Note: the PDK is modified. The flow below ran on IHP SG13G2 with a modified .lib file, in which the cells' delays, pin capacitances and power were randomly rescaled. The results are therefore not those of the original IHP SG13G2. The other PDK files (.lef, .gds, wire RC) are unchanged.

--- config.mk ---
export PLATFORM = ihp-sg13g2
export DESIGN_NAME = ifetch
export DESIGN_NICKNAME = d
export VERILOG_FILES = /design/src/rtl/ifetch.sv
export SDC_FILE = /design/constraint.sdc
export NUM_CORES = 1
export LEC_CHECK = 0
export ABC_AREA = 1
export BUFFER_PORTS_ARGS = -buffer_cell sg13g2_buf_1
export CAP_MARGIN = 20
export CORE_MARGIN = 22
export CORE_UTILIZATION = 52
export CTS_BUF_LIST = sg13g2_buf_16
export DETAILED_ROUTE_END_ITERATION = 10
export LIB_FILES = /design/modified/sg13g2_stdcell_typ_1p20V_25C.lib
export PLACE_DENSITY = 0.84
export SYNTH_ARGS = -nofsm -noshare
export SYNTH_HDL_FRONTEND = slang
export SYNTH_SLANG_ARGS = --single-unit
--- constraint.sdc ---
create_clock -name clk_in -period 3.2 [get_ports clk_in]
set_input_delay 0.48 -clock clk_in [delete_from_list [all_inputs] [get_ports clk_in]]
set_output_delay 0.48 -clock clk_in [all_outputs]
set_load 0.01 [all_outputs]
--- src/rtl/ifetch.sv ---
// ----------------------------------------------------------------------------
// ifetch -- instruction fetch unit with a direct-mapped instruction cache.
//
// Each cycle in IDLE the current pc is looked up in the icache. A hit issues
// the cached word to the instruction queue (one per cycle while the queue can
// accept). A miss sends a word read request to the memory allocator. The unit
// waits for the grant, then for the data beat. The returned word is written
// into the cache, and the normal hit path then issues it.
//
// Ports
//   clk_in              single clock, rising edge
//   rst_in              asynchronous active-low reset
//   rdy_in              global enable; low freezes all state and outputs
//   clear_branch_in     misprediction flush, highest priority
//   branch_pc_in        redirect pc, valid with clear_branch_in
//   iq_full_in          instruction queue cannot accept this cycle
//   if_to_iq_en_out     one-cycle pulse, if_instr_out/if_pc_out valid
//   if_instr_out        fetched instruction
//   if_pc_out           pc of if_instr_out
//   if_to_alloc_en_out  read request to the allocator (held until granted)
//   if_a_out            request byte address (stable through the transfer)
//   if_offset_out       last byte index of the request, always 2'b11
//   alloc_to_if_gr_in   one-cycle pulse, request granted
//   alloc_to_if_en_in   one-cycle pulse, if_d_in valid
//   if_d_in             little-endian instruction word from the allocator
// ----------------------------------------------------------------------------
module ifetch #(
  parameter int unsigned ICACHE_IDX_W = 4,
  parameter logic [31:0] RESET_PC     = 32'h0
) (
  input  logic        clk_in,
  input  logic        rst_in,
  input  logic        rdy_in,
  input  logic        clear_branch_in,
  input  logic [31:0] branch_pc_in,
  input  logic        iq_full_in,
  output logic        if_to_iq_en_out,
  output logic [31:0] if_instr_out,
  output logic [31:0] if_pc_out,
  output logic        if_to_alloc_en_out,
  output logic [31:0] if_a_out,
  output logic [1:0]  if_offset_out,
  input  logic        alloc_to_if_gr_in,
  input  logic        alloc_to_if_en_in,
  input  logic [31:0] if_d_in
);

  localparam int unsigned DEPTH = 1 << ICACHE_IDX_W;
  localparam int unsigned TAG_W = 32 - ICACHE_IDX_W - 2;

  typedef enum logic [1:0] {
    S_IDLE,
    S_REQ,
    S_WAIT
  } state_t;

  state_t                  r_state;
  logic [31:0]             r_pc;
  logic [DEPTH-1:0]        r_valid;
  logic [TAG_W-1:0]        r_tag  [DEPTH];
  logic [31:0]             r_data [DEPTH];

  logic [ICACHE_IDX_W-1:0] w_idx;
  logic [TAG_W-1:0]        w_tag;
  logic                    w_hit;
  logic                    w_fill;

  assign w_idx = r_pc[ICACHE_IDX_W+1:2];
  assign w_tag = r_pc[31:ICACHE_IDX_W+2];
  assign w_hit = r_valid[w_idx] && (r_tag[w_idx] == w_tag);

  // A fill happens only while waiting for data. A flush in the same cycle
  // cancels it. Reset forces the state out of S_WAIT asynchronously, so a
  // pending transfer can never land after reset.
  assign w_fill = rdy_in && !clear_branch_in && (r_state == S_WAIT) && alloc_to_if_en_in;

  // The request always covers a whole 32-bit word.
  assign if_offset_out = 2'b11;

  // NOTE: the data and tag arrays are deliberately left unreset. Only the
  // valid bits need a known value; that keeps the storage mappable to RAM.
  always_ff @(posedge clk_in) begin
    if (w_fill) begin
      r_data[w_idx] <= if_d_in;
      r_tag[w_idx]  <= w_tag;
    end
  end

  // NOTE: every sequential assignment uses <=. All registers below then see
  // the pre-edge values of each other, regardless of statement order.
  always_ff @(posedge clk_in or negedge rst_in) begin
    if (!rst_in) begin
      r_state            <= S_IDLE;
      r_pc               <= RESET_PC;
      r_valid            <= '0;
      if_to_iq_en_out    <= 1'b0;
      if_instr_out       <= '0;
      if_pc_out          <= '0;
      if_to_alloc_en_out <= 1'b0;
      if_a_out           <= '0;
    end else if (rdy_in) begin
      if (clear_branch_in) begin
        // A flush overrides everything; cache contents are kept.
        r_state            <= S_IDLE;
        r_pc               <= branch_pc_in;
        if_to_iq_en_out    <= 1'b0;
        if_to_alloc_en_out <= 1'b0;
      end else begin
        // The issue pulse is re-armed only by an actual issue below.
        if_to_iq_en_out <= 1'b0;
        unique case (r_state)
          S_IDLE: begin
            if (w_hit) begin
              if (!iq_full_in) begin
                if_to_iq_en_out <= 1'b1;
                if_instr_out    <= r_data[w_idx];
                if_pc_out       <= r_pc;
                r_pc            <= r_pc + 32'd4;
              end
            end else begin
              // A miss is serviced even while the queue is full.
              r_state            <= S_REQ;
              if_to_alloc_en_out <= 1'b1;
              if_a_out           <= r_pc;
            end
          end
          S_REQ: begin
            if (alloc_to_if_gr_in) begin
              r_state            <= S_WAIT;
              if_to_alloc_en_out <= 1'b0;
            end
          end
          S_WAIT: begin
            // if_a_out holds its value: the allocator reads it during the transfer.
            if (alloc_to_if_en_in) begin
              r_valid[w_idx] <= 1'b1;
              r_state        <= S_IDLE;
            end
          end
          default: r_state <= S_IDLE;
        endcase
      end
    end
  end

endmodule
--- ihp-sg13g2_excerpts/config.mk ---
# Some lines of ihp-sg13g2/config.mk
# The design's config.mk overrides what is set with ?=.
export DONT_USE_CELLS += \
sg13g2_lgcp_1 \
sg13g2_sighold \
sg13g2_slgcp_1 \
sg13g2_dfrbp_2
export MIN_ROUTING_LAYER    ?= Metal2
export MAX_ROUTING_LAYER    ?= Metal5
--- ihp-sg13g2_excerpts/tech.lef ---
# Some lines of ihp-sg13g2/lef/sg13g2_tech.lef
LAYER Metal1
  TYPE ROUTING ;
  DIRECTION HORIZONTAL ;
  PITCH 0.42 ;
  WIDTH 0.16 ;
END Metal1
LAYER Metal2
  TYPE ROUTING ;
  DIRECTION VERTICAL ;
  PITCH 0.48 ;
  WIDTH 0.20 ;
END Metal2
LAYER Metal3
  TYPE ROUTING ;
  DIRECTION HORIZONTAL ;
  PITCH 0.42 ;
  WIDTH 0.20 ;
END Metal3
LAYER Metal4
  TYPE ROUTING ;
  DIRECTION VERTICAL ;
  PITCH 0.48 ;
  WIDTH 0.20 ;
END Metal4
LAYER Metal5
  TYPE ROUTING ;
  DIRECTION HORIZONTAL ;
  PITCH 0.42 ;
  WIDTH 0.20 ;
END Metal5
# Some lines of ihp-sg13g2/lef/sg13g2_stdcell.lef
SITE CoreSite
  CLASS CORE ;
  SIZE 0.48 BY 3.78 ;
END CoreSite
--- ihp-sg13g2_excerpts/setRC.tcl ---
# Some lines of ihp-sg13g2/setRC.tcl
# Resistance in kohm and capacitance in pF, per um of wire. Final timing uses extracted values instead.
set_layer_rc -layer Metal2 -resistance 2.53519E-03 -capacitance 1.69121E-04
set_layer_rc -layer Metal3 -resistance 1.54329E-03 -capacitance 1.82832E-04
set_layer_rc -layer Metal4 -resistance 6.31424E-04 -capacitance 1.66454E-04
set_layer_rc -layer Metal5 -resistance 6.84051E-04 -capacitance 8.57431E-05
set_wire_rc -signal -resistance 2.07259E-03 -capacitance 1.73072E-04
set_wire_rc -clock -resistance 2.48603E-03 -capacitance 1.44812E-04
--- ihp-sg13g2_excerpts/modified/cells.lib ---
/* modified .lib: these are not the original PDK's values */
/* Excerpt of the modified library that the flow read. Cells: for some kinds of gate, the type with
   the most instances after synthesis (run 1). Some cells of the worst setup path after synthesis
   (run 1) are included. Some of that path's arcs have their delay table, with only the index points
   near the path's slews and loads. Of an arc's conditions, only those that set its delay on the
   path are kept. Further tables are examples, with their first few index points only. Other cells,
   attributes and tables are omitted. */
/* /design/modified/sg13g2_stdcell_typ_1p20V_25C.lib (modified) */
library (sg13g2_stdcell_typ_1p20V_25C) {
  delay_model : table_lookup;
  capacitive_load_unit (1,pf);
  leakage_power_unit : "1pW";
  time_unit : "1ns";
  voltage_unit : "1V";
  input_threshold_pct_fall : 50;
  input_threshold_pct_rise : 50;
  nom_voltage : 1.2;
  output_threshold_pct_fall : 50;
  output_threshold_pct_rise : 50;
  slew_lower_threshold_pct_fall : 20;
  slew_lower_threshold_pct_rise : 20;
  slew_upper_threshold_pct_fall : 80;
  slew_upper_threshold_pct_rise : 80;
  power_lut_template (POWER_7x7ds1) {
    variable_1 : input_transition_time;
    variable_2 : total_output_net_capacitance;
  }
  lu_table_template (TIMING_DELAY_7x7ds1) {
    variable_1 : input_net_transition;
    variable_2 : total_output_net_capacitance;
  }
  power_lut_template (passive_POWER_7x1ds1) {
    variable_1 : input_transition_time;
  }
  cell (sg13g2_a21oi_1) {
    area : 9.072;
    cell_leakage_power : 51.5147;
    pin (Y) {
      direction : "output";
      function : "!((A1*A2)+B1)";
      max_capacitance : 0.3;
      internal_power () {
        related_pin : "B1";
        rise_power (POWER_7x7ds1) {
          index_1 ("0.0186, 0.0966, 0.174");
          index_2 ("0.001, 0.0234");
          values ( \
            "0.0015213, 0.00182483", \
            "0.00148097, 0.00165601", \
            "0.00158544, 0.00160408" \
          );
        }
      }
    }
    pin (A1) {
      direction : "input";
      capacitance : 0.00452088;
    }
    pin (A2) {
      direction : "input";
      capacitance : 0.00457424;
    }
    pin (B1) {
      direction : "input";
      capacitance : 0.00431743;
    }
  }
  cell (sg13g2_a22oi_1) {
    area : 10.8486;
    pin (Y) {
      direction : "output";
      function : "!((A1*A2)+(B1*B2))";
      max_capacitance : 0.3;
      timing () {
        related_pin : "A1";
        timing_sense : negative_unate;
        timing_type : combinational;
        when : "(A2 * B1)";
        cell_fall (TIMING_DELAY_7x7ds1) {
          index_1 ("0.0966, 0.174, 0.3294");
          index_2 ("0.001, 0.0234, 0.039");
          values ( \
            "0.0456517, 0.109025, 0.147784", \
            "0.05788, 0.131471, 0.172181", \
            "0.0750984, 0.16729, 0.214567" \
          );
        }
      }
    }
    pin (A1) {
      direction : "input";
      capacitance : 0.00465542;
    }
    pin (A2) {
      direction : "input";
      capacitance : 0.00464353;
    }
    pin (B1) {
      direction : "input";
      capacitance : 0.0045568;
    }
    pin (B2) {
      direction : "input";
      capacitance : 0.00452309;
    }
  }
  cell (sg13g2_and3_1) {
    area : 12.7008;
    cell_leakage_power : 108.53;
    pin (X) {
      direction : "output";
      function : "(A*B*C)";
      max_capacitance : 0.3;
      timing () {
        related_pin : "A";
        timing_sense : positive_unate;
        timing_type : combinational;
        cell_rise (TIMING_DELAY_7x7ds1) {
          index_1 ("0.0186, 0.0966, 0.174");
          index_2 ("0.001, 0.0234");
          values ( \
            "0.0979914, 0.180404", \
            "0.132653, 0.215622", \
            "0.157885, 0.242527" \
          );
        }
      }
    }
    pin (A) {
      direction : "input";
      capacitance : 0.00327108;
    }
    pin (B) {
      direction : "input";
      capacitance : 0.00324359;
    }
    pin (C) {
      direction : "input";
      capacitance : 0.003254;
    }
  }
  cell (sg13g2_buf_1) {
    area : 7.2576;
    cell_leakage_power : 45.23;
    pin (X) {
      direction : "output";
      function : "A";
      max_capacitance : 0.3;
    }
    pin (A) {
      direction : "input";
      capacitance : 0.00271607;
    }
  }
  cell (sg13g2_buf_4) {
    area : 14.5152;
    pin (X) {
      direction : "output";
      function : "A";
      max_capacitance : 1.2;
      timing () {
        related_pin : "A";
        timing_sense : positive_unate;
        timing_type : combinational;
        cell_rise (TIMING_DELAY_7x7ds1) {
          index_1 ("0.0186, 0.0966, 0.174");
          index_2 ("0.001, 0.0936");
          values ( \
            "0.0694454, 0.143543", \
            "0.110311, 0.185567", \
            "0.139228, 0.216907" \
          );
        }
      }
    }
    pin (A) {
      direction : "input";
      capacitance : 0.00444258;
    }
  }
  cell (sg13g2_dfrbpq_1) {
    area : 48.9888;
    cell_leakage_power : 296.099;
    pin (Q) {
      direction : "output";
      function : "IQ";
      max_capacitance : 0.3;
      timing () {
        related_pin : "CLK";
        timing_sense : non_unate;
        timing_type : rising_edge;
        cell_rise (TIMING_DELAY_7x7ds1) {
          index_1 ("0.0186, 0.0966");
          index_2 ("0.001, 0.0234");
          values ( \
            "0.107855, 0.152874", \
            "0.133779, 0.179194" \
          );
        }
      }
    }
    pin (CLK) {
      direction : "input";
      capacitance : 0.00304665;
      internal_power () {
        rise_power (passive_POWER_7x1ds1) {
          index_1 ("0.0186, 0.0966, 0.174");
          values ( \
            "0.00905838, 0.00874161, 0.00876326" \
          );
        }
      }
    }
    pin (D) {
      direction : "input";
      capacitance : 0.00156158;
    }
    pin (RESET_B) {
      direction : "input";
      capacitance : 0.00559533;
    }
    ff (IQ,IQN) {
      clear : "RESET_B'";
      clocked_on : "CLK";
      next_state : "D";
    }
  }
  cell (sg13g2_inv_1) {
    area : 5.4432;
    cell_leakage_power : 34.0217;
    pin (Y) {
      direction : "output";
      function : "!(A)";
      max_capacitance : 0.3;
      timing () {
        related_pin : "A";
        timing_sense : negative_unate;
        timing_type : combinational;
        cell_fall (TIMING_DELAY_7x7ds1) {
          index_1 ("0.0186, 0.0966");
          index_2 ("0.001, 0.0234, 0.039");
          values ( \
            "0.0115326, 0.041846, 0.0618326", \
            "0.0230168, 0.068353, 0.0901796" \
          );
        }
      }
    }
    pin (A) {
      direction : "input";
      capacitance : 0.0031542;
    }
  }
  cell (sg13g2_mux2_1) {
    area : 18.144;
    cell_leakage_power : 123.169;
    pin (X) {
      direction : "output";
      function : "(!S*A0)+(S*A1)";
      max_capacitance : 0.3;
      timing () {
        related_pin : "A0";
        timing_sense : positive_unate;
        timing_type : combinational;
        cell_rise (TIMING_DELAY_7x7ds1) {
          index_1 ("0.0186, 0.0966, 0.174");
          index_2 ("0.001, 0.0234, 0.039");
          values ( \
            "0.049768, 0.0942547, 0.122218", \
            "0.0721395, 0.116836, 0.14486", \
            "0.0873632, 0.132622, 0.160736" \
          );
        }
      }
    }
    pin (A0) {
      direction : "input";
      capacitance : 0.00344788;
    }
    pin (A1) {
      direction : "input";
      capacitance : 0.00357692;
    }
    pin (S) {
      direction : "input";
      capacitance : 0.00626238;
    }
  }
  cell (sg13g2_nand2_1) {
    area : 7.2576;
    cell_leakage_power : 44.6851;
    pin (Y) {
      direction : "output";
      function : "!(A*B)";
      max_capacitance : 0.3;
    }
    pin (A) {
      direction : "input";
      capacitance : 0.00389601;
    }
    pin (B) {
      direction : "input";
      capacitance : 0.00402046;
    }
  }
  cell (sg13g2_nand3_1) {
    area : 9.072;
    pin (Y) {
      direction : "output";
      function : "!(A*B*C)";
      max_capacitance : 0.3;
      timing () {
        related_pin : "A";
        timing_sense : negative_unate;
        timing_type : combinational;
        cell_fall (TIMING_DELAY_7x7ds1) {
          index_1 ("0.0966, 0.174");
          index_2 ("0.001, 0.0234");
          values ( \
            "0.0541481, 0.169323", \
            "0.0667939, 0.196817" \
          );
        }
      }
    }
    pin (A) {
      direction : "input";
      capacitance : 0.00388769;
    }
    pin (B) {
      direction : "input";
      capacitance : 0.00406281;
    }
    pin (C) {
      direction : "input";
      capacitance : 0.00402188;
    }
  }
  cell (sg13g2_nor2_1) {
    area : 7.2576;
    cell_leakage_power : 59.7049;
    pin (Y) {
      direction : "output";
      function : "!(A+B)";
      max_capacitance : 0.3;
      internal_power () {
        related_pin : "B";
        rise_power (POWER_7x7ds1) {
          index_1 ("0.0186, 0.0966, 0.174");
          index_2 ("0.001, 0.0234");
          values ( \
            "0.00161027, 0.00191146", \
            "0.00155014, 0.00172886", \
            "0.00166122, 0.00171292" \
          );
        }
      }
    }
    pin (A) {
      direction : "input";
      capacitance : 0.00395288;
    }
    pin (B) {
      direction : "input";
      capacitance : 0.00379478;
    }
  }
  cell (sg13g2_nor2b_1) {
    area : 9.072;
    pin (Y) {
      direction : "output";
      function : "!(A+!B_N)";
      max_capacitance : 0.3;
      timing () {
        related_pin : "B_N";
        timing_sense : positive_unate;
        timing_type : combinational;
        cell_fall (TIMING_DELAY_7x7ds1) {
          index_1 ("0.0186, 0.0966, 0.174");
          index_2 ("0.001, 0.0234, 0.039");
          values ( \
            "0.0459644, 0.0880768, 0.115374", \
            "0.0720126, 0.115046, 0.142404", \
            "0.0881821, 0.131981, 0.15939" \
          );
        }
      }
    }
    pin (A) {
      direction : "input";
      capacitance : 0.00380052;
    }
    pin (B_N) {
      direction : "input";
      capacitance : 0.00294571;
    }
  }
  cell (sg13g2_o21ai_1) {
    area : 9.072;
    cell_leakage_power : 49.3896;
    pin (Y) {
      direction : "output";
      function : "!((A1+A2)*B1)";
      max_capacitance : 0.3;
      timing () {
        related_pin : "A2";
        timing_sense : negative_unate;
        timing_type : combinational;
        cell_rise (TIMING_DELAY_7x7ds1) {
          index_1 ("0.0186, 0.0966");
          index_2 ("0.001, 0.0234");
          values ( \
            "0.0596535, 0.220691", \
            "0.0896553, 0.257032" \
          );
        }
      }
    }
    pin (A1) {
      direction : "input";
      capacitance : 0.00337155;
    }
    pin (A2) {
      direction : "input";
      capacitance : 0.0033406;
    }
    pin (B1) {
      direction : "input";
      capacitance : 0.00320963;
    }
  }
  cell (sg13g2_tiehi) {
    area : 7.2576;
    cell_leakage_power : 26.1297;
    pin (L_HI) {
      direction : "output";
      function : "1";
    }
  }
  cell (sg13g2_xnor2_1) {
    area : 14.5152;
    cell_leakage_power : 126.599;
    pin (Y) {
      direction : "output";
      function : "!(A^B)";
      max_capacitance : 0.3;
      timing () {
        related_pin : "B";
        timing_sense : positive_unate;
        timing_type : combinational;
        when : "A";
        cell_rise (TIMING_DELAY_7x7ds1) {
          index_1 ("0.0966, 0.174");
          index_2 ("0.001, 0.0234");
          values ( \
            "0.104344, 0.175408", \
            "0.126546, 0.19854" \
          );
        }
      }
    }
    pin (A) {
      direction : "input";
      capacitance : 0.00713967;
    }
    pin (B) {
      direction : "input";
      capacitance : 0.00646215;
    }
  }
}
# results with the modified .lib
== After elaboration in Yosys (flattened, before gate mapping) ==
Memory sizes are Yosys's and may differ from the RTL's. A register that Yosys moved wholly into a read port is not among the register bits.
Index checks and enable logic that the tools add are counted.

* Magnitude comparators: 2
* Multiplexer cells: 23
* Multipliers: 0
* Div/mod/pow operators: 0
* Equal/unequal tests: 7
* Shifts and indexed selects: 0
* Reduce and logical (&&, ||, !) cells: 17
* Bitwise logic cells: 4
* Add/subtract/negate cells: 1

{| class="wikitable"
|+ Operators by type and width
! cell !! count
|-
| 32-bit 2-to-1 mux || 4
|-
| 32-bit by 3-bit adder with 32-bit output, second input constant || 1
|-
| 26-bit equality test || 1
|-
| 4-bit AND reduction || 5
|-
| 16-bit OR || 1
|-
| 1-bit 2-to-1 mux || 11
|-
| 3-bit != test, second input constant || 3
|-
| 2-bit 2-to-1 mux || 4
|-
| 2-bit one-hot mux with 3 select lines || 1
|-
| 1-bit logical AND || 5
|-
| 4-bit by 5-bit less-than comparator with 1-bit output, second input constant || 1
|-
| 5-bit AND reduction || 1
|-
| 1-bit binary-select mux with 4-bit select || 1
|-
| 1-bit demux with 4-bit select || 1
|-
| 4-bit by 1-bit >= comparator with 1-bit output, second input constant || 1
|-
| 2-bit nonzero test || 2
|-
| 1-bit inverter || 3
|-
| 3-bit nonzero test || 1
|-
| 2-bit by 1-bit equality test with 1-bit output, second input constant || 1
|-
| 2-bit equality test, second input constant || 1
|-
| 1-bit logical NOT || 2
|-
| 2-bit logical NOT || 1
|-
| 2-bit != test, second input constant || 1
|-
| 1-bit one-hot mux with 2 select lines || 1
|}

* Memories kept: 2
* Bits in registers: 116
* Bits in read-only memories: 0
* Bits in writable memories: 928
* Bits in latches: 0
* Word-level logic and storage cells: 63
* Output and inout bits: 100

{| class="wikitable"
|+ Memories
! name !! depth !! width !! read ports !! clocked after memory_dff !! write ports !! line !! source
|-
| r_data || 16 || 32 || 1 || 1 || 1 || 61 || <nowiki>logic [31:0] r_data [DEPTH];</nowiki>
|-
| r_tag || 16 || 26 || 1 || 0 || 1 || 60 || <nowiki>logic [TAG_W-1:0] r_tag [DEPTH];</nowiki>
|}

== Logic depth before layout (Yosys ltp) ==
Gate-level depths: netlist (run 1).

* Depth in word-level cells: 6
* Gate-level depth with buffers: 26

== Worst setup path after synthesis (run 1) ==
Ideal clock, no wire load.

* Kind: register to register
* Start point: reg r_pc[2]
* End point: reg if_pc_out[13]
* Cell stages (with the launch flop): 22
* Path slack: 1.284 ns
* Arrival: 1.826 ns
* Data required time: 3.110 ns
* Library setup time: 0.090 ns
* Cell sequence: dfrbpq_1 -> buf_8 -> inv_1 -> buf_4 -> nor2_1 -> buf_4 -> buf_4 -> buf_2 -> a22oi_1 -> nor2b_1 -> o21ai_1 -> xnor2_1 -> nand3_1 -> nor4_1 -> nand3_1 -> buf_4 -> nor2_1 -> buf_2 -> inv_1 -> buf_4 -> buf_4 -> o21ai_1

* Cells in the longest elaborated chain, start to end: 4
* Elaborated cells on any way between the ends: 6

{| class="wikitable"
|+ Ends and longest elaborated chain
! item !! line !! source
|-
| from (decl) || 58 || <nowiki>logic [31:0] r_pc;</nowiki>
|-
| from (signal assigned) || 105 || <nowiki>r_pc <= branch_pc_in;</nowiki>
|-
| from (signal assigned) || 118 || <nowiki>r_pc <= r_pc + 32'd4;</nowiki>
|-
| memory 16 x 26 bit or 1-bit binary-select mux with 4-bit select (tied branches) || - ||
|-
| 26-bit equality test or 1-bit 2-to-1 mux (tied branches) || 70 || <nowiki>assign w_hit = r_valid[w_idx] && (r_tag[w_idx] == w_tag);</nowiki>
|-
| 1-bit logical AND (*) || 70 ||
|-
| 5-bit AND reduction (no line) (*) || - ||
|-
| to (signal assigned) || 117 || <nowiki>if_pc_out <= r_pc;</nowiki>
|-
| to (decl) || 39 || <nowiki>output logic [31:0] if_pc_out,</nowiki>
|}

Mark *: on every way between the ends. The rest lies on a longest branch, timed or not. The select of a mux whose other input is x is not followed.
A chain may end at the register's enable or synchronous reset.

== Worst setup path in the final report (run 1) ==
* Start point: reg r_pc[2]
* End point: reg r_pc[16]

* Cells in the longest elaborated chain, start to end: 5
* Elaborated cells on any way between the ends: 12

{| class="wikitable"
|+ Ends and longest elaborated chain
! item !! line !! source
|-
| 32-bit by 3-bit adder with 32-bit output, or another cell as far along || 118 ||
|-
| 32-bit 2-to-1 mux, or another cell as far along || 114 || <nowiki>if (!iq_full_in) begin</nowiki>
|-
| 32-bit 2-to-1 mux or 1-bit logical AND (tied branches) || 113, 70 ||
|-
| 32-bit 2-to-1 mux or 2-bit nonzero test (tied branches) || - ||
|-
| 32-bit 2-to-1 mux or 4-bit AND reduction (tied branches) || - ||
|}

Parallel ways exist; a longest one is shown, timed or not. The select of a mux whose other input is x is not followed.

== The excerpt's cells in the synthesized netlist (run 1) ==
{| class="wikitable"
|+ Cells by type
! cell !! count !! area of all instances (µm²)
|-
| a21oi_1 || 1,223 || 11,095.1
|-
| dfrbpq_1 || 1,076 || 52,711.9
|-
| nor2_1 || 1,056 || 7,664.0
|-
| inv_1 || 552 || 3,004.6
|-
| buf_1 || 401 || 2,910.3
|-
| nand2_1 || 352 || 2,554.7
|-
| a22oi_1 || 268 || 2,907.4
|-
| o21ai_1 || 266 || 2,413.2
|-
| nand3_1 || 65 || 589.7
|-
| buf_4 || 24 || 348.4
|-
| xnor2_1 || 16 || 232.2
|-
| nor2b_1 || 15 || 136.1
|-
| mux2_1 || 8 || 145.2
|-
| and3_1 || 7 || 88.9
|-
| tiehi || 1 || 7.3
|-
| types not in the excerpt (16) || 168 || 1,790.8
|-
| total || 5,498 || 88,599.7
|}

== Slew, load and delay along the worst setup path after synthesis (run 1) ==
Ideal clock, no wire load.

* Kind: register to register
* Clock arrival at the launching flip-flop: 0.0000 ns

{| class="wikitable"
|+ Arcs
! cell !! pins !! edge in and out !! slew at the input (ns) !! output load (pF) !! cell delay (ns)
|-
| dfrbpq_1 || CLK->Q || rise->rise || 0.0000 || 0.0104 || 0.1206
|-
| buf_8 || A->X || rise->rise || 0.0369 || 0.0226 || 0.0718
|-
| inv_1 || A->Y || rise->fall || 0.0251 || 0.0042 || 0.0171
|-
| buf_4 || A->X || fall->fall || 0.0122 || 0.0359 || 0.0819
|-
| nor2_1 || B->Y || fall->rise || 0.0408 || 0.0046 || 0.0499
|-
| buf_4 || A->X || rise->rise || 0.0473 || 0.0308 || 0.1085
|-
| buf_4 || A->X || rise->rise || 0.0474 || 0.0419 || 0.1175
|-
| buf_2 || A->X || rise->rise || 0.0576 || 0.0462 || 0.1417
|-
| a22oi_1 || A1->Y || rise->fall || 0.1011 || 0.0029 || 0.0518
|-
| nor2b_1 || B_N->Y || fall->fall || 0.0358 || 0.0032 || 0.0558
|-
| o21ai_1 || A2->Y || fall->rise || 0.0229 || 0.0065 || 0.1008
|-
| xnor2_1 || B->Y || rise->rise || 0.1034 || 0.0081 || 0.1289
|-
| nand3_1 || A->Y || rise->fall || 0.1117 || 0.0036 || 0.0701
|-
| nor4_1 || D->Y || fall->rise || 0.0544 || 0.0042 || 0.0943
|-
| nand3_1 || C->Y || rise->fall || 0.1057 || 0.0042 || 0.0823
|-
| buf_4 || A->X || fall->fall || 0.0571 || 0.0376 || 0.1044
|-
| nor2_1 || B->Y || fall->rise || 0.0431 || 0.0032 || 0.0437
|-
| buf_2 || A->X || rise->rise || 0.0392 || 0.0206 || 0.0942
|-
| inv_1 || A->Y || rise->fall || 0.0526 || 0.0104 || 0.0321
|-
| buf_4 || A->X || fall->fall || 0.0254 || 0.0413 || 0.0918
|-
| buf_4 || A->X || fall->fall || 0.0449 || 0.0330 || 0.0954
|-
| o21ai_1 || A2->Y || fall->rise || 0.0395 || 0.0016 || 0.0717
|}

* Arrival: 1.8262 ns
* Data required time: 3.1099 ns
* Path slack: 1.2838 ns

# results with the modified .lib
==> results of run 1 <==
[worst paths after layout]
| check | start | to | cells past startpoint |
|---|---|---|---|
| min in group asynchronous | rst_in | r_valid[7] | 2 |
| max in group asynchronous | rst_in | r_pc[0] | 5 |
| setup reg to reg | r_pc[2] | r_pc[16] | 21 |
| hold / removal | r_data[2][2] | r_data[2][2] | 2 |
| setup / recovery | r_pc[2] | r_pc[16] | 21 |
| hold reg to reg | r_data[2][2] | r_data[2][2] | 2 |
[metal layers]
metal,track usage,vias to the layer above,share of wire
Metal3,0.183,2085,0.42
Metal5,0,-,0.0013
Metal2,0.311,20300,0.51
Metal1,-,21100,-
Metal4,0.00771,41,0.075
[stage by stage]
step                      power, W  cell area (um2)  utilization
after detailed placement    0.0201            98200        0.578
final                       0.0300           107000        0.629
after global placement      0.0199            98200        0.578
after global routing        0.0308           107000        0.629
after floorplan             0.0189            95400            -
after CTS                   0.0299           107000        0.629
[registers in the layout, summed over array words and instances, names as in the netlist]
name                flops
if_to_alloc_en_out      1
r_tag                 416
r_data                512
if_instr_out           32
if_pc_out              32
r_valid                16
r_state                 2
if_to_iq_en_out         1
if_a_out               32
r_pc                   32
[worst max-delay path, stage by stage, from the launching register on]
cell and delay (ns):
dfrbpq_1 0.16, nor2_1 0.34, buf_2 0.25, buf_1 0.20, buf_1 0.19, nand2_1 0.06, o21ai_1 0.05, inv_1 0.03
a21oi_1 0.05, nor4_1 0.09, nand2_1 0.05, nand3b_1 0.07, nor4_1 0.10, nand2_1 0.07, nor4_1 0.14, nand3_1 0.14
buf_1 0.20, nand2_1 0.06, buf_1 0.19, buf_2 0.18, and3_1 0.15, nor2b_1 0.02
[cells by family after synthesis]
kind of cell	after synthesis	synth area share
DFF	1076	0.595
buffers and inverters	1036	0.0772
muxes	8	0.00164
other	1	0.0000819
xor gates and xnor gates	16	0.00262
AOI/OAI and AO/OA	1769	0.187
and+or+nand+nor	1592	0.136
[power breakdown]
group	total, W	internal (W)	switching, W
registers	0.0170	0.0164	0.000634
logic	0.00313	0.000638	0.00250
clock network	0.00988	0.00522	0.00466
[area by class of cell]
class | instances | share of cell area
clock buffer | 191 | 0.0810
tie | 930 | 0.0631
inverter | 553 | 0.0282
sequential | 1076 | 0.493
multi-input combinational | 3385 | 0.272
clock inverter | 1 | 0.000102
timing repair buffer | 883 | 0.0628
[cells in the final DEF, fill, tap and decap left out, drive strengths merged]
master and count:
nand3 65, mux2 8, nor3 21, a22oi 268
nand3b 2, a221oi 7, nand4 16, nor2b 15
xnor2 16, tiehi 930, o21ai 266, nand2 355
and3 7, inv 554, dfrbpq 1076, a21o 4
a21oi 1224, nor2 1058, and4 1, nand2b 7
buf 1074, nor4 45
==> reports/qor.yml, run 1 <==
clock_network:
  clk_pin_slew_worst_paths_ns: 0.03
  cts_resized: 0
  cts_tree: "done"
  cts_buffer_depth: 4
  clkLatencyLatePin_ns: 0.43
  cts_setup_buffers: 0
  clock-sinks: 1076
  cts-root-buf: "buf_16"
  htreeDepth: 5
  numCtsBuffers: 184
  cts_hold_buf: 0
sta:
  fin_tns_setup_ns: 0
  fin_crit_ns: 2.87
  slew_viol_final: 0
  relSlewSlack: 0.670
  worst_pin_slew_ns: 0.826
  hold_slack_ns: 0.189
  fin_ws_ns: 0.331
  rsz0062_at_grt: "no"
  skew_ns: 0.0197
  setup_viol: 0
  timing.fmax_mhz: 349
  hold_viol: 0
  drv_fanout: 1
  finalCritPeriodShare: 0.896
critical_path:
  required_ns: 3.54
  start_kind: "flip-flop"
  crit_fanout: 8
  crit_arrival_ns: 3.21
  reg2reg_setup_slack_ns: 0.33
  path_class: "reg -> reg"
  end_kind: "flip-flop"
detailed_routing:
  metal2Wirelength_um: 102000
  first_iter_violations: 3361
  drtPass1Iterations: 5
  wl_metal4_um: 15100
  routed_via_density: 6.20
  drcViolationCount: 0
  wirelength_um: 202000
  routedWlPerCell_um: 28.7
  wl_metal3_um: 84000
  ant_nets: 0
  num_vias: 43500
global_route:
  grt_use_total: 0.122
  grt_max_degree: 17
  antenna_found_initial: 0
  grt_pass1_vias: 42000
  grt_pass1_wl_um: 305000
  grt-ovfl-total: 0
power_and_ir_drop:
  peakVddDrop_mv: 4.07
  p_per_area_mw_per_mm2: 281
  p_leak_nw: 2180
cells_and_area:
  synthToLayoutAreaGrowth_pct: 20.7
  nets: 7084
  multi_input_area_mm2: 0.0291
  nFillCells: 7978
  seqCellArea_mm2: 0.0527
  n_antenna_cell: 0
  layout-drive-gt1-share: 0.0405
  fin_cells: 7019
status:
  violations: "max-fanout violations"
  status: "finished, violations left"
synthesis:
  synth_area_leaders: "dfrbpq_1 (59%), a21oi_1 (13%), nor2_1 (8.7%)"
  synth_cell_type_count: 31
  ys_ff_latch: 1076
  syn_inst: 5498
  synth_top_cell_area_share: 0.595
  yosysTopAreaCell: "dfrbpq_1"
  ys.flop_type: "dfrbpq_1"
  seq_area_frac_synth: 0.595
  ys_warn_count: 1
  avgSynthCellArea_um2: 16.1
  yosys-top-cells-count: "a21oi_1 (1223), dfrbpq_1 (1076), nor2_1 (1056)"
  yosysMostFrequentCell: "a21oi_1"
  syn-cell-area_mm2: 0.0886
floorplan:
  start_util: 0.522
  die_area_mm2: 0.209
  n_tap_cell: 0
  core_mm2: 0.170
  dieWidth_um: 457
  ioPinCount: 171
  die_h_um: 457
  row_count: 109
placement:
  dp_slack_ns: 0.442
  portBuffers: 168
  gp_congestion: 0.512
  placed_cells: 6827
  hpwl_um: 150000
flow_run:
  maxCapViolCount: 0
worst_hold_path:
  hold_class: "reg -> reg"
(Power assumes the default switching activity.)
==> run 2, diff against run 1 <==
--- a/config.mk
+++ b/config.mk
@@ -13,7 +13,7 @@
 export CTS_BUF_LIST = sg13g2_buf_16
 export DETAILED_ROUTE_END_ITERATION = 10
 export LIB_FILES = /design/modified/sg13g2_stdcell_typ_1p20V_25C.lib
-export PLACE_DENSITY = 0.84
+export PLACE_DENSITY = 0.81
 export SYNTH_ARGS = -nofsm -noshare
 export SYNTH_HDL_FRONTEND = slang
 export SYNTH_SLANG_ARGS = --single-unit
# results with the modified .lib
==> run 2 against run 1 <==
  * The run still ends with max-fanout violations unresolved
  * Combinational power hardly changed
  * Worst hold slack worse by 0.00081 ns
  * Sequential power hardly changed
  * Utilization hardly changed
  * Routed wire length hardly changed
  * Clock skew is 0.029 ns higher
  * Largest power group unchanged
==> reports/qor.yml, run 2 (same netlist as run 1, synthesis figures left out) <==
status:
  status: "finished, violations left"
  violations: "max-fanout violations"
critical_path:
  end_kind: "flip-flop"
  crit_cells: 19
  crit_chain: "inv_1 > nor2_1 > buf_1 > buf_1 > a22oi_1 > a21oi_1 > nor2_1 > nand2_1 > nor2_1 > nor4_1 > nand3_1 > nor4_1 > nand3_1 > buf_1 > nand2_1 > inv_1 > buf_1 > o21ai_1 > nor2b_1"
  r2r_cells: 19
  worst-path-buf-inv: 6
  crit_fanout: 8
  start_kind: "flip-flop"
  crit_arrival_ns: 3.13
  crit_top_cell: "buf_1"
  slowest_stage: "nor2_1"
  path_delay_family: "simple AND/OR/NAND/NOR gates"
  required_ns: 3.54
  critPathMaxStageDelay_ns: 0.34
  path_class: "reg -> reg"
floorplan:
  ioPinCount: 171
  start_util: 0.522
  die_area_mm2: 0.209
  die_h_um: 457
  core_mm2: 0.170
  row_count: 109
  n_tap_cell: 0
  dieWidth_um: 457
cells_and_area:
  n_antenna_cell: 0
  largestRegisters: "r_data x512, r_tag x416"
  nets: 7084
  nFillCells: 8146
  largest-register: "r_data"
  layout-drive-gt1-share: 0.0378
  utilization: 0.629
  final_common_cell: "a21oi_1"
  largest_reg_flops: 512
  final_cell_mix: "a21oi_1 (1223), dfrbpq_1 (1076), nor2_1 (1056)"
  synthToLayoutAreaGrowth_pct: 20.6
sta:
  setup_viol: 0
  finalCritPeriodShare: 0.871
  timing.fmax_mhz: 359
  worst_pin_slew_ns: 0.830
  skew_ns: 0.0490
  drv_fanout: 1
  rsz0062_at_grt: "no"
  relSlewSlack: 0.669
  slew_viol_final: 0
  fin_tns_setup_ns: 0
  hold_slack_ns: 0.188
  hold_viol: 0
  fin_crit_ns: 2.79
global_route:
  grt_use_total: 0.122
  grt_pass1_wl_um: 306000
  grt-ovfl-total: 0
  antenna_found_initial: 0
  grt_max_degree: 17
  grt_pass1_vias: 42000
clock_network:
  htreeDepth: 5
  cts_buffer_depth: 4
  cts_tree: "done"
  clkLatencyLatePin_ns: 0.44
  clock-sinks: 1076
  cts_resized: 0
  numCtsBuffers: 184
  cts_hold_buf: 0
  cts-root-buf: "buf_16"
  clk_pin_slew_worst_paths_ns: 0.02
  cts_setup_buffers: 0
flow_run:
  maxCapViolCount: 0
detailed_routing:
  wirelength_um: 202000
  num_vias: 43400
  drtPass1Iterations: 5
  routedWlPerCell_um: 28.7
  routed_via_density: 6.19
  drcViolationCount: 0
  ant_nets: 0
  first_iter_violations: 3031
placement:
  hpwl_um: 150000
  gp_congestion: 0.523
  portBuffers: 168
power_and_ir_drop:
  power_w: 0.0300
  p_per_area_mw_per_mm2: 281
  p_leak_nw: 2160
  peakVddDrop_mv: 6.14
worst_hold_path:
  hold_class: "in -> reg"
  hold_depth: 3
run 2: cell types whose count changed in the layout (fill, tap and decap cells not counted):
| cell | previous run | this run |
|---|---|---|
| buf_1 | 803 | 822 |
| buf_4 | 14 | 9 |
| buf_2 | 60 | 46 |
run 2: final timing paths:
path / end / startpoint / slack (ns)
worst max register to register: r_pc[16] / r_pc[2] / 0.41
max in group asynchronous: r_pc[24] / rst_in / 1.90
worst max-delay path: r_pc[16] / r_pc[2] / 0.41
min in group asynchronous: if_instr_out[17] / rst_in / 0.56
worst min-delay path: r_data[0][13] / if_d_in[13] / 0.19
worst min register to register: r_data[2][23] / r_data[2][23] / 0.19
run 2: per-layer routing:
layer   up-vias  routed length (um)  global-route usage  share of wire
Metal5        -                 424            0.000195         0.0021
Metal4       42               15100             0.00769          0.075
Metal3     2064               82600               0.181           0.41
Metal2    20200              104000               0.314           0.51
Metal1    21100                   -                   -              -
run 2: metrics by stage:
| stage | setup slack, ns | instance area (um2) | cells |
|---|---|---|---|
| 4_1_cts | 0.522 | 107000 | 7019 |
| 3_3_place_gp | 0.565 | 98200 | 6827 |
| 5_1_grt | 0.238 | 107000 | 7019 |
| 6_report | 0.411 | 107000 | 7019 |
| 3_5_place_dp | 0.501 | 98200 | 6827 |
| 2_1_floorplan | 1.28 | 95400 | 6427 |
run 2: worst reg2reg max path: cells and delay by family (launching register included):
family / cells / stage delay [ns]
flops: 1 / 0.16
compound gates: 3 / 0.28
simple gates: 10 / 1.20
buf+inv: 6 / 1.05
run 2: cell type report:
type,count,area [um2],area share
Inverter,553,3010,0.0282
Tie cell,930,6750,0.0632
Sequential cell,1076,52700,0.493
Clock buffer,191,8660,0.0811
Multi-Input combinational cell,3385,29100,0.272
Timing Repair Buffer,883,6660,0.0623
Clock inverter,1,10.9,0.000102
run 2: power breakdown:
part	total [W]	internal (W)	switching (W)
Sequential	0.0170	0.0164	0.000649
Combinational	0.00311	0.000633	0.00247
Clock	0.00989	0.00522	0.00467
==> run 3, diff against run 2 <==
--- a/config.mk
+++ b/config.mk
@@ -10,7 +10,7 @@
 export CAP_MARGIN = 20
 export CORE_MARGIN = 22
 export CORE_UTILIZATION = 52
-export CTS_BUF_LIST = sg13g2_buf_16
+export CTS_BUF_LIST = sg13g2_buf_4 sg13g2_buf_8
 export DETAILED_ROUTE_END_ITERATION = 10
 export LIB_FILES = /design/modified/sg13g2_stdcell_typ_1p20V_25C.lib
 export PLACE_DENSITY = 0.81
# results with the modified .lib
==> run 3 against run 2 <==
  * The flow still finishes with violations (max-fanout violations)
  * Clock power decreased by 35%
  * Design area decreased by 3.9%
  * Global-route usage decreased by 0.38 points
  * Final cell count about the same
  * Largest cell class unchanged
  * Maximum frequency decreased by 0.19%
  * Worst setup slack got worse by 0.0052 ns
  * Non-clock buffer count unchanged
  * Sequential power about the same
==> reports/qor.yml, run 3 (same netlist as run 1, synthesis figures left out) <==
floorplan:
  row_count: 109
  start_util: 0.522
  ioPinCount: 171
  die_area_mm2: 0.209
  n_tap_cell: 0
  die_h_um: 457
  dieWidth_um: 457
  core_mm2: 0.170
worst_hold_path:
  whs_endpoint: "r_data[0][24]"
  hold_start: "if_d_in[24]"
  hold_depth: 3
  hold_class: "in -> reg"
cells_and_area:
  final_common_cell: "a21oi_1"
  largestRegisters: "r_data x512, r_tag x416"
  n_antenna_cell: 0
  synthToLayoutAreaGrowth_pct: 15.9
  nets: 7084
  final_cell_mix: "a21oi_1 (1223), dfrbpq_1 (1076), nor2_1 (1056)"
  largest-register: "r_data"
  layout-drive-gt1-share: 0.0377
  largest_reg_flops: 512
sta:
  slew_viol_final: 0
  drv_fanout: 1
  relSlewSlack: 0.675
  rsz0062_at_grt: "no"
  skew_ns: 0.0371
  fin_crit_ns: 2.79
  hold_viol: 0
  setup_viol: 0
  hold_slack_ns: 0.135
  finalCritPeriodShare: 0.873
  fin_tns_setup_ns: 0
  timing.fmax_mhz: 358
  worst_pin_slew_ns: 0.814
power_and_ir_drop:
  p_sw_frac: 0.258
  p_int_w: 0.0196
  p_comb_frac: 0.116
  p_switching_w: 0.00680
  p_leak_nw: 2210
  peakVddDrop_mv: 4.91
  p_clk_frac: 0.242
  sequentialPowerShare: 0.642
  p_per_area_mw_per_mm2: 257
placement:
  gp_congestion: 0.523
  portBuffers: 168
  hpwl_um: 150000
detailed_routing:
  first_iter_violations: 2729
  drcViolationCount: 0
  wirelength_um: 195000
  routed_via_density: 6.07
  drtPass1Iterations: 6
  routedWlPerCell_um: 27.8
  ant_nets: 0
  num_vias: 42600
global_route:
  grt-ovfl-total: 0
  grt_max_degree: 17
  use_metal4: 0.00907
  use_metal2: 0.298
  grt_use_total: 0.119
  grt_pass1_vias: 41600
  antenna_found_initial: 0
  metal3_usage: 0.179
  grt_pass1_wl_um: 297000
  busiest_layer: "Metal2"
status:
  violations: "max-fanout violations"
  status: "finished, violations left"
critical_path:
  start_kind: "flip-flop"
  crit_fanout: 8
  crit_arrival_ns: 3.18
  crit_chain: "inv_1 > nor2_1 > buf_1 > buf_1 > a22oi_1 > a21oi_1 > nor2_1 > nand2_1 > nor2_1 > nor4_1 > nand3_1 > nor4_1 > nand3_1 > buf_1 > nand2_1 > inv_1 > buf_1 > o21ai_1 > nor2b_1"
  r2r_cells: 19
  r2r_end: "r_pc[16]"
  end_kind: "flip-flop"
  crit_top_cell: "buf_1"
  reg2reg_setup_slack_ns: 0.41
  path_class: "reg -> reg"
  rr_startpoint: "r_pc[2]"
  required_ns: 3.59
  slowest_stage: "nor2_1"
  critPathMaxStageDelay_ns: 0.34
clock_network:
  cts_buffer_depth: 4
  cts_tree: "done"
  cts-root-buf: "buf_8"
  cts_setup_buffers: 0
  clkLatencyLatePin_ns: 0.49
  clock-sinks: 1076
  htreeDepth: 5
  cts_resized: 0
  clk_pin_slew_worst_paths_ns: 0.04
  numCtsBuffers: 184
  cts_hold_buf: 0
flow_run:
  maxCapViolCount: 0
run 3: changes by cell type in the layout (fill, tap and decap cells not counted):
cell	previous run	this run
buf_16	191	0
inv_1	552	553
inv_4	1	0
buf_8	6	198
run 3: routing by layer:
layer,part of all wire,wire length (um),vias to the layer above
Metal1,-,-,21100
Metal2,0.51,99600,19700
Metal3,0.42,81100,1790
Metal4,0.071,13700,40
Metal5,0.0022,434,-
run 3: how the worst max path moves through the flow:
stage / start / depth (start not counted) / end / slack, ns
final: r_pc[2] / 19 / r_pc[16] / 0.41
after global routing: r_pc[3] / 22 / r_pc[16] / 0.27
after CTS: r_pc[4] / 18 / r_pc[16] / 0.49
after detailed placement: r_pc[4] / 18 / r_pc[16] / 0.50
after global placement: r_pc[2] / 18 / if_pc_out[29] / 0.56
after floorplan: r_pc[2] / 21 / if_pc_out[13] / 1.28
run 3: layout make-up:
class | count | area, um2
Fill cell | 8640 | 67200
Multi-Input combinational cell | 3385 | 29100
Sequential cell | 1076 | 52700
Clock buffer | 192 | 4530
Clock inverter | 1 | 5.44
Timing Repair Buffer | 883 | 6660
Tie cell | 930 | 6750
Inverter | 553 | 3010
run 3: worst max-delay path, delay by kind of cell (launching register included):
kind | cells | cell delay (ns)
AO/OA/AOI/OAI | 3 | 0.27
buffers and inverters | 6 | 1.07
flip-flops | 1 | 0.16
AND/OR/NAND/NOR | 10 | 1.20
run 3: stage by stage:
step	std cells	worst slack, ns	instance area, um2	utilization	total power (W)
finish	7020	0.406	103000	0.605	0.0264
floorplan	6427	1.28	95400	-	0.0189
CTS	7020	0.486	103000	0.605	0.0263
global route	7020	0.268	103000	0.605	0.0273
global placement	6827	0.565	98200	0.578	0.0199
detailed placement	6827	0.501	98200	0.578	0.0201
run 3: power groups by stage:
stage               Clock, W  Sequential, W  Combinational, W
floorplan                  0         0.0169           0.00200
global placement           0         0.0171           0.00289
detailed placement         0         0.0171           0.00298
CTS                  0.00638         0.0169           0.00301
global route         0.00685         0.0170           0.00340
finish               0.00639         0.0170           0.00307
